$ cat config.mk
export PLATFORM = asap7
export DESIGN_NAME = ram_shift_reg_ctrl
export DESIGN_NICKNAME = d
export VERILOG_FILES = /design/src/rtl/shreg_ctrl_pkg.sv /design/src/rtl/mod_ptr.sv /design/src/rtl/ram_shift_reg_ctrl.sv
export SDC_FILE = /design/constraint.sdc
export NUM_CORES = 1
export LEC_CHECK = 0
export BUFFER_PORTS_ARGS = -buffer_cell BUFx3_ASAP7_75t_R
export CAP_MARGIN = 40
export CORE_ASPECT_RATIO = 0.9
export CORE_MARGIN = 1.2
export CORE_UTILIZATION = 30
export CORNER = WC
export DETAILED_ROUTE_END_ITERATION = 7
export PLACE_DENSITY_LB_ADDON = 0.3
export SLEW_MARGIN = 20
export SYNTH_ARGS = -nofsm -noshare
export SYNTH_HDL_FRONTEND = slang
export SYNTH_SLANG_ARGS = --single-unit
$ cat constraint.sdc
# times in ps, capacitances in fF
create_clock -name clk -period 657 [get_ports clk]
set_clock_uncertainty 15 [all_clocks]
set_input_delay 131.4 -clock clk [delete_from_list [all_inputs] [get_ports clk]]
set_output_delay 131.4 -clock clk [all_outputs]
set_load 10 [all_outputs]
$ cat src/rtl/shreg_ctrl_pkg.sv
// shreg_ctrl_pkg: shared types and helpers for the RAM delay-line sequencer.
// SHREG_CTRL_BYPASS_EN lowers the minimum delay from 2 to 1.
package shreg_ctrl_pkg;
   typedef enum logic [1:0] {IDLE, FILL, RUN} state_t;
`ifdef SHREG_CTRL_BYPASS_EN
   localparam int DMIN = 1;
`else
   localparam int DMIN = 2;
`endif
   function automatic int clamp_delay(input int d, input int wdepth);
      return (d > wdepth) ? wdepth : (d < DMIN) ? DMIN : d;
   endfunction
   function automatic int mod_sub(input int a, input int b, input int m);
      return (a >= b) ? a - b : a - b + m;
   endfunction
endpackage

$ cat src/rtl/mod_ptr.sv
// mod_ptr: modulo-M up-counter with enable, used as the RAM write pointer.
// Behaviour does not depend on SHREG_CTRL_BYPASS_EN.
module mod_ptr #(
   parameter int M = 10,
   parameter int AW = $clog2(M)
) (
   input  logic          clk,
   input  logic          Reset_n,
   input  logic          en,
   output logic [AW-1:0] cnt
);
   always_ff @(posedge clk or negedge Reset_n)
      if (!Reset_n) cnt <= '0;
      else if (en) cnt <= (cnt == AW'(M - 1)) ? '0 : cnt + 1'b1;
endmodule

$ cat src/rtl/ram_shift_reg_ctrl.sv
// ram_shift_reg_ctrl: drives a 1R1W RAM as a circular buffer so dout(t)=din(t-D).
// Define SHREG_CTRL_BYPASS_EN to allow D=1 through a din->dout register.
module ram_shift_reg_ctrl
   import shreg_ctrl_pkg::*;
#(
   parameter int DSIZE = 6,
   parameter int WDEPTH = 10,
   parameter int DEF_DELAY = 4,
   localparam int AW = $clog2(WDEPTH),
   localparam int DW = $clog2(WDEPTH + 1)
) (
   input  logic             clk,
   input  logic             Reset_n,
   input  logic             en,
   input  logic [DSIZE-1:0] din,
   input  logic             cfg_load,
   input  logic [DW-1:0]    cfg_delay,
   output logic             ram_we,
   output logic [AW-1:0]    ram_waddr,
   output logic [DSIZE-1:0] ram_wdata,
   output logic             ram_re,
   output logic [AW-1:0]    ram_raddr,
   input  logic [DSIZE-1:0] ram_rdata,
   output logic [DSIZE-1:0] dout,
   output logic             dout_valid,
   output logic             cfg_err
);
   localparam logic [DW-1:0] D_RST = DW'(clamp_delay(DEF_DELAY, WDEPTH));
   state_t state, state_nx;
   logic [DW-1:0] d, d_clamp, fill_cnt;
   logic [AW-1:0] wp;
   mod_ptr #(.M(WDEPTH), .AW(AW)) u_wp (.clk(clk), .Reset_n(Reset_n), .en(en), .cnt(wp));
   assign d_clamp = DW'(clamp_delay(int'(cfg_delay), WDEPTH));
   assign ram_we = en;
   assign ram_re = en;
   assign ram_waddr = wp;
   assign ram_wdata = din;
   assign ram_raddr = AW'(mod_sub(int'(wp), int'(d) - 1, WDEPTH));
   assign dout_valid = (state == RUN);
   // The read issued at fill_cnt==D-1 fetches sample 0, so RUN lines up with its data.
   always_comb begin
      state_nx = state;
      if (cfg_load) state_nx = FILL;
      else if (en && state != RUN) state_nx = (fill_cnt == d - 1'b1) ? RUN : FILL;
   end
   always_ff @(posedge clk or negedge Reset_n)
      if (!Reset_n) begin
         state <= IDLE;
         d <= D_RST;
         fill_cnt <= '0;
         cfg_err <= 1'b0;
      end else begin
         state <= state_nx;
         cfg_err <= cfg_load && (d_clamp != cfg_delay);
         if (cfg_load) begin
            d <= d_clamp;
            fill_cnt <= '0;
         end else if (en && state != RUN) fill_cnt <= fill_cnt + 1'b1;
      end
`ifdef SHREG_CTRL_BYPASS_EN
   logic [DSIZE-1:0] byp;
   always_ff @(posedge clk or negedge Reset_n)
      if (!Reset_n) byp <= '0;
      else if (en) byp <= din;
   assign dout = (d == DW'(1)) ? byp : ram_rdata;
`else
   assign dout = ram_rdata;
`endif
endmodule

## Yosys cells after proc, flatten, opt, wreduce, memory -nomap -nowiden

Cells that the tools add are included.

| storage, ports and cells | value |
|---|---|
| register bits | 15 |
| input port bits | 20 |
| output and inout port bits | 24 |
| word-level logic and storage cells | 31 |

| operators by class | value |
|---|---|
| $add $sub $neg | 6 |
| $lt $le $gt $ge | 3 |
| eq/ne operators | 5 |
| multiplexer cells | 9 |
| reduce and logical (&&, ||, !) cells | 3 |

Operators by type and width:

| cell | count |
|---|---|
| $mux W4 | 6 |
| $add A4 B1 Y4 const B | 2 |
| $mux W2 | 3 |
| $ge A5 B5 Y1 | 1 |
| $sub A4 B1 Y5 const B | 1 |
| $add A4 B4 Y4 const B | 1 |
| $eq A4 B4 Y1 | 1 |
| $eq A4 B4 Y1 const B | 1 |
| $gt A4 B4 Y1 const B | 1 |
| $lt A4 B2 Y1 const B | 1 |
| $ne A4 B4 Y1 | 1 |
| $sub A4 B1 Y4 const B | 1 |
| $sub A4 B4 Y4 | 1 |
| $eq A2 B2 Y1 const B | 1 |
| $logic_and A1 B1 Y1 | 2 |
| $ne A2 B2 Y1 const B | 1 |
| $reduce_bool A2 Y1 | 1 |

## Longest topological paths before layout

Gate-level depths: netlist (run 1).

| depth | value |
|---|---|
| depth in word-level cells | 5 |
| gate-level depth with buffers | 8 |
| mapped depth without buffers | 7 |

## Hierarchy

From an unflattened synthesis (run 1), not the netlist that was laid out.

| second synthesis, totals | value |
|---|---|
| cell total of the unflattened synthesis | 119 |
| area, all modules | 15.878 um^2 |

Modules (own cells, without submodules):

| module | instances | cells an instance | area each (um^2) | seq. area each (um^2) |
|---|---|---|---|---|
| ram_shift_reg_ctrl | 1 | 98 | 12.816 | 4.170 |
| mod_ptr | 1 | 21 | 3.062 | 1.516 |

## Least setup slack after synthesis (run 1)

OpenSTA, ideal clock, no wires.

| path | value |
|---|---|
| path kind | register to output |
| start point | reg u_wp.cnt[1] |
| end point | out ram_raddr[3] |
| arrival time | 609.4 ps |
| required time | 510.6 ps |
| slack | -98.8 ps |
| stages on the path, launching flop included | 8 |
| path buffers | 0 |
| path through | DFFASRHQNx1 > INVx1 > FAx1 > FAx1 > AND4x1 > AO21x1 > AO221x1 > XNOR2x1 |

| between the ends | value |
|---|---|
| cells in the longest elaborated chain, start to end | 3 |
| elaborated cells between the ends (all ways) | 4 |
| those cells by class | add/sub: 2; order compare: 1; mux: 1 |

Ends and longest elaborated chain:

| item | line | text |
|---|---|---|
| start, declared | mod_ptr.sv:10 | `output logic [AW-1:0] cnt` |
| start signal, assigned | mod_ptr.sv:14 | `else if (en) cnt <= (cnt == AW'(M - 1)) ? '0 : cnt + 1'b1;` |
| $sub A4 B4 Y4 | shreg_ctrl_pkg.sv:14 | `return (a >= b) ? a - b : a - b + m;` |
| $add A4 B4 Y4 | shreg_ctrl_pkg.sv:14 |  |
| $mux W4 (*) | shreg_ctrl_pkg.sv:14 |  |
| end, declared | ram_shift_reg_ctrl.sv:22 | `output logic [AW-1:0] ram_raddr,` |

Every way passes the cells marked *; elsewhere a longest branch is shown, timed or not.

## Worst setup path after layout (run 1)

| path | value |
|---|---|
| start point | reg d[0] |
| end point | out ram_raddr[3] |

| between the ends | value |
|---|---|
| cells in the longest elaborated chain, start to end | 4 |
| elaborated cells between the ends (all ways) | 5 |
| those cells by class | add/sub: 3; order compare: 1; mux: 1 |

Ends and longest elaborated chain:

| item | line | text |
|---|---|---|
| start, declared | ram_shift_reg_ctrl.sv:30 | `logic [DW-1:0] d, d_clamp, fill_cnt;` |
| start signal, assigned | ram_shift_reg_ctrl.sv:56 | `d <= d_clamp;` |
| $sub A4 B1 Y5 (*) | ram_shift_reg_ctrl.sv:38 | `assign ram_raddr = AW'(mod_sub(int'(wp), int'(d) - 1, WDEPTH));` |
| $sub A4 B4 Y4 | shreg_ctrl_pkg.sv:14 |  |
| $add A4 B4 Y4 | shreg_ctrl_pkg.sv:14 |  |
| $mux W4 (*) | shreg_ctrl_pkg.sv:14 |  |

Marked as above.

==> run_results.csv, run 1 <==
group,metric,value,unit
floorplanning,rows,24,
status,status,"finished with violations",
sta,max_slew_margin,68.8,%
layout,n_fill_cell,269,
sta,finalMaxSlewViolations,0,
floorplanning,start_util,32.1,%
grt,use_m4,2.49,%
routing,drc,0,
placed_design,io_buffer_count,19,
placed_design,pre_cts_slack,-77.8,ps
floorplanning,core_area,49.3,µm²
logic_synthesis,synth_common_cells,"DFFASRHQNx1 (15), BUFx2 (14), INVx1 (14)",
logic_synthesis,syn_avg_cell_area,0.132,µm²
logic_synthesis,syn-cell-area,15.8,µm²
cts,cts_buffers,3,
hold_path,hold_path_class,"in2async",
grt,top_usage_layer,"M2",
sta,worst_slack,-103,ps
placed_design,placed_cell_area,19.2,µm²
sta,finalSetupTns,-155,ps
cts,cts_tree,"built",
routing,postRouteAntennaNets,0,
sta,whs,42.1,ps
floorplanning,die_h,9.30,µm
logic_synthesis,ys_seq_elements,15,
sta,fin_crit,760,ps
sta,finalHoldViolCount,0,
placed_design,routabilityCongestion,0.505,
layout,area_delta_synth_final,27.5,%
routing,drt_wl_total,302,µm
grt,grt_pass1_wl,505,µm
logic_synthesis,yosysMostFrequentCell,"DFFASRHQNx1",
grt,use_m2,8.79,%
sta,tightest_slew,99.7,ps
logic_synthesis,synth-async-reset-ratio,100,%
critical_path,startpoint_type,"register",
sta,period_share,116,%
logic_synthesis,ys_top_cells_by_area,"DFFASRHQNx1 (36%), AO21x1 (7.2%), BUFx2 (6.4%)",
critical_path,path_max_fanout,3,
cts,path_clk_slew,48,ps
pwr,leakagePower,191,nW
critical_path,worstPathArrival,614,ps
cts,clockBufferDepth,2,
status,violations,"setup timing",
routing,dr_total_vias,1142,
cts,root_buffer,"BUFx2",
placed_design,post-dp-hpwl,246,µm
job,drv_cap,0,
critical_path,crit_path_end_kind,"output port",
layout,fin_area,20.2,µm²
placed_design,dp_cells,198,
grt,grt_pass1_vias,1112,
floorplanning,die_w,10.1,µm
grt,grt_max_degree,16,
pwr,power.density,8500,mW/mm²
sta,setup_viol,3,
layout,layout-drive-gt1-share,42.1,%
logic_synthesis,synth.distinct_cells,30,
critical_path,critical_path_class,"reg2out",
floorplanning,ioPinCount,44,
logic_synthesis,ys_seq_area_share,35.9,%
grt,use_m3,7.70,%
critical_path,critPathRequiredTime,511,ps
routing,viasPerCell,5.52,
layout,n_antenna_cell,0,
grt,grt_use_total,4.11,%
floorplanning,die-area,93.5,µm²
layout,nets,182,
layout,final_cells,207,
sta,rsz0062_at_grt,"yes",
logic_synthesis,synth_top_area_cell,"DFFASRHQNx1",
logic_synthesis,syn_inst,120,
cts,clock_latency,67,ps
pwr,ir_drop,1.58,mV
cts,hold_buffers,0,
grt,gr-total-overflow,0,
cts,cts_max_level,1,
logic_synthesis,netlist.area_leader.share,35.9,%
cts,numClockSinks,15,
routing,dr.first_iter.drc_count,19,
logic_synthesis,ys_warn_count,1,
routing,drtPass1Iterations,3,
routing,wire_per_inst,1.46,µm
sta,fmax,1320,MHz
critical_path,startpoint,"d[0]",
critical_path,reg2reg_from,"d[1]",
logic_synthesis,synth_ff_type,"DFFASRHQNx1",
==> what timing repair did <==
item | CTS | global route
pin swaps | 4 | 2
setup buffers | 4 | 1
endpoints found under the setup margin | 3 | 3
resized for setup | 6 | 2
==> stage by stage <==
step / util (%) / power [mW]
after floorplan: - / 0.123
after global placement: 39.0 / 0.147
after detailed placement: 39.0 / 0.149
after CTS: 40.6 / 0.170
after global routing: 41.0 / 0.178
final: 41.0 / 0.172
==> path summary, 6_finish.rpt <==
| kind | end | slack, ps | cells after the start |
|---|---|---|---|
| min | d[3] | 42 | 1 |
| max in group asynchronous | d[2] | 534 | 1 |
| min reg2reg | state[0] | 76 | 1 |
| max reg2reg | state[1] | 169 | 8 |
| min in group clk | d[0] | 61 | 2 |
| max | ram_raddr[3] | -103 | 9 |
==> logic make-up after synthesis <==
| family | after synthesis | synth area share [%] |
|---|---|---|
| AOI/OAI and AO/OA | 24 | 16.0 |
| buffers and inverters | 30 | 11.6 |
| adders and majority gates | 4 | 4.23 |
| xor gates and xnor gates | 12 | 12.3 |
| and+or+nand+nor | 34 | 19.7 |
| other | 1 | 0.276 |
| DFF | 15 | 35.9 |
==> flip-flops by register name, summed over array words and instances (netlist names) <==
register,count
d,4
fill_cnt,4
u_wp.cnt,4
state,2
cfg_err,1
==> cells in the final DEF (no fill, tap or decap), types with 2 or more instances in the layout <==
| master | count |
|---|---|
| BUFx3 | 21 |
| BUFx2 | 16 |
| DFFASRHQNx1 | 15 |
| TIEHIx1 | 15 |
| INVx1 | 13 |
| AO21x1 | 13 |
| XNOR2x2 | 6 |
| NAND2x1 | 6 |
| AND3x1 | 6 |
| AND2x2 | 6 |
| OR3x1 | 6 |
| XOR2x2 | 4 |
| AOI21x1 | 3 |
| INVx2 | 2 |
| NAND2x2 | 2 |
| XNOR2x1 | 2 |
| MAJx2 | 2 |
| AND4x1 | 2 |
| AND5x1 | 2 |
| OR2x2 | 2 |
| FAx1 | 2 |
| BUFx6f | 2 |
==> routing by layer <==
layer / routed length [µm] / part of all wire [%]
M2: 122 / 40
M3: 140 / 46
M4: 28 / 9.3
M5: 10 / 3.3
M6: 0 / 0
M7: 0 / 0
==> cell type report <==
cell class                 count  area, µm²  area share (%)
multi-input combinational     74       8.40            41.6
sequential                    15       5.69            28.1
timing repair buffer          36       3.08            15.2
tap                           48       1.40            6.93
inverter                      15      0.685            3.39
tie                           15      0.656            3.25
clock buffer                   3      0.219            1.08
clock inverter                 1     0.0875           0.433
==> power by group <==
| group | total [mW] | internal (mW) | leakage (nW) | switching, mW |
|---|---|---|---|---|
| sequential | 0.0271 | 0.0223 | 34.0 | 0.00477 |
| clock | 0.0119 | 0.00430 | 4.24 | 0.00759 |
| combinational | 0.133 | 0.0547 | 153 | 0.0779 |
| total | 0.172 | 0.0814 | 191 | 0.0903 |
==> worst max-delay path, cell delays in order, from the launching register on <==
cell,delay [ps]
DFFASRHQNx1,111
XOR2x2,58
FAx1,54
FAx1,84
BUFx3,43
AND4x1,46
AO21x1,24
AO221x1,46
XNOR2x1,38
BUFx6f,42
Note: power is estimated with default switching activity, not from simulation.
==> run 2: changes to the inputs <==
--- a/config.mk
+++ b/config.mk
@@ -5,13 +5,13 @@
 export SDC_FILE = /design/constraint.sdc
 export NUM_CORES = 1
 export LEC_CHECK = 0
-export BUFFER_PORTS_ARGS = -buffer_cell BUFx3_ASAP7_75t_R
 export CAP_MARGIN = 40
 export CORE_ASPECT_RATIO = 0.9
 export CORE_MARGIN = 1.2
 export CORE_UTILIZATION = 30
 export CORNER = WC
 export DETAILED_ROUTE_END_ITERATION = 7
+export DONT_BUFFER_PORTS = 1
 export PLACE_DENSITY_LB_ADDON = 0.3
 export SLEW_MARGIN = 20
 export SYNTH_ARGS = -nofsm -noshare
==> run 2 against run 1 <==
Effect of this change:
- the flow still finishes with violations (setup timing)
- non-clock buffer count down 17
- worst setup slack worse by 4.2 ps
- power fell by 6.9%
- sequential share of layout area grew 2.2 points
==> run_results.csv, run 2 (synthesis gave the netlist of run 1 again) <==
group,metric,value,unit
critical_path,regToRegSetupSlack,158,ps
layout,top_regs,"d x4, fill_cnt x4, u_wp.cnt x4",
routing,drtPass1Iterations,2,
critical_path,crit_path_end_kind,"output port",
floorplanning,die_w,10.1,µm
pwr,leakagePower,167,nW
placed_design,pre_cts_slack,-50.7,ps
sta,max_slew_margin,40.4,%
grt,grt_pass1_vias,993,
layout,area_delta_synth_final,18.3,%
placed_design,io_buffer_count,0,
cts,cts_buffers,3,
critical_path,critPathRequiredTime,511,ps
grt,grt_use_total,4.09,%
critical_path,critPathMostFrequentCell,"FAx1",
sta,worst_slack,-108,ps
sta,period_share,116,%
floorplanning,die_h,9.30,µm
pwr,power.density,8530,mW/mm²
pwr,ir_drop,1.99,mV
routing,drc,0,
sta,whs,9.59,ps
sta,rsz0062_at_grt,"yes",
layout,final_cells,190,
cts,root_buffer,"BUFx2",
sta,setup_viol,3,
sta,fin_crit,765,ps
placed_design,post-dp-hpwl,234,µm
floorplanning,core_area,49.3,µm²
grt,grt_pass1_wl,479,µm
critical_path,path_max_fanout,3,
floorplanning,rows,24,
cts,clock_latency,65,ps
sta,fmax,1310,MHz
layout,n_antenna_cell,0,
critical_path,slowest_delay,113,ps
sta,finalSetupTns,-158,ps
status,status,"finished with violations",
layout,nets,165,
routing,postRouteAntennaNets,0,
cts,cts_max_level,1,
grt,grt_max_degree,16,
pwr,finalPower,160,µW
layout,layout_common_cells,"DFFASRHQNx1 (15), TIEHIx1 (15), BUFx2 (15)",
routing,drt_wl_total,292,µm
floorplanning,start_util,32.1,%
cts,path_clk_slew,45,ps
sta,finalHoldViolCount,0,
placed_design,dp_cells,182,
floorplanning,ioPinCount,44,
cts,clockBufferDepth,2,
layout,layout-drive-gt1-share,34.5,%
floorplanning,die-area,93.5,µm²
critical_path,slowest_stage,"DFFASRHQNx1",
routing,viasPerCell,5.66,
sta,tightest_slew,191,ps
placed_design,routabilityCongestion,0.489,
routing,wire_per_inst,1.54,µm
job,drv_cap,0,
status,violations,"setup timing",
cts,cts_tree,"built",
hold_path,hold_path_class,"in2async",
sta,finalMaxSlewViolations,0,
critical_path,path_cells,"XOR2x2 > FAx1 > FAx1 > BUFx3 > NAND2x1 > AND5x1 > AO221x1 > XNOR2x1 > BUFx6f",
critical_path,r2r_cells,8,
routing,dr_total_vias,1075,
critical_path,startpoint_type,"register",
critical_path,critical_path_class,"reg2out",
critical_path,worstPathArrival,618,ps
cts,numClockSinks,15,
grt,gr-total-overflow,0,
routing,dr.first_iter.drc_count,17,
## run 2: power by group
part / switching [mW] / internal, mW / leakage [nW]
Combinational: 0.0728 / 0.0444 / 126
Clock: 0.00700 / 0.00864 / 7.07
Sequential: 0.00460 / 0.0223 / 34.0
## run 2: final timing paths
| kind | startpoint | endpoint |
|---|---|---|
| min in group clk | cfg_load | d[0] |
| hold reg to reg | state[0] | state[0] |
| hold / removal | Reset_n | d[3] |
| setup / recovery | d[0] | ram_raddr[3] |
| setup reg to reg | d[0] | state[1] |
| max in group asynchronous | Reset_n | d[2] |
## run 2: what timing repair did
item | in CTS | in global routing
hold endpoints to repair | 1 | 0
pin swaps | 6 | 7
setup buffers | 4 | 0
resized for setup | 5 | 0
setup endpoints to repair | 3 | 3
hold buffers | 1 | 0
## run 2: cell type report
type / instances / area, µm²
Multi-Input combinational cell: 74 / 8.30
Tap cell: 48 / 1.40
Timing Repair Buffer: 19 / 1.60
Tie cell: 15 / 0.656
Inverter: 15 / 0.685
Sequential cell: 15 / 5.69
Clock buffer: 4 / 0.423
Fill cell: 254 / 30.6
## run 2: layer usage
metal / wire length (µm) / vias up / global-route usage [%]
M2: 117 / 581 / 9.15
M3: 124 / 54 / 6.91
M1: - / 406 / -
M7: 0 / - / 0
M5: 9 / 6 / 1.02
M4: 39 / 28 / 2.97
M6: 0 / 0 / 0.283
## run 2: metrics by stage
| stage | instance area [µm²] | util, % |
|---|---|---|
| final | 18.7 | 38.0 |
| after global routing | 18.7 | 38.0 |
| after CTS | 18.8 | 38.2 |
| after detailed placement | 17.9 | 36.3 |
| after global placement | 17.9 | 36.3 |
| after floorplan | 16.5 | - |
## run 2: critical path: cells and delay by family (launching register included)
kind / cells / cell delay [ps]
xor gates and xnor gates: 2 / 106
buffers and inverters: 2 / 83
DFF: 1 / 113
adders and majority gates: 2 / 129
and+or+nand+nor: 2 / 81
AOI/OAI and AO/OA: 1 / 38
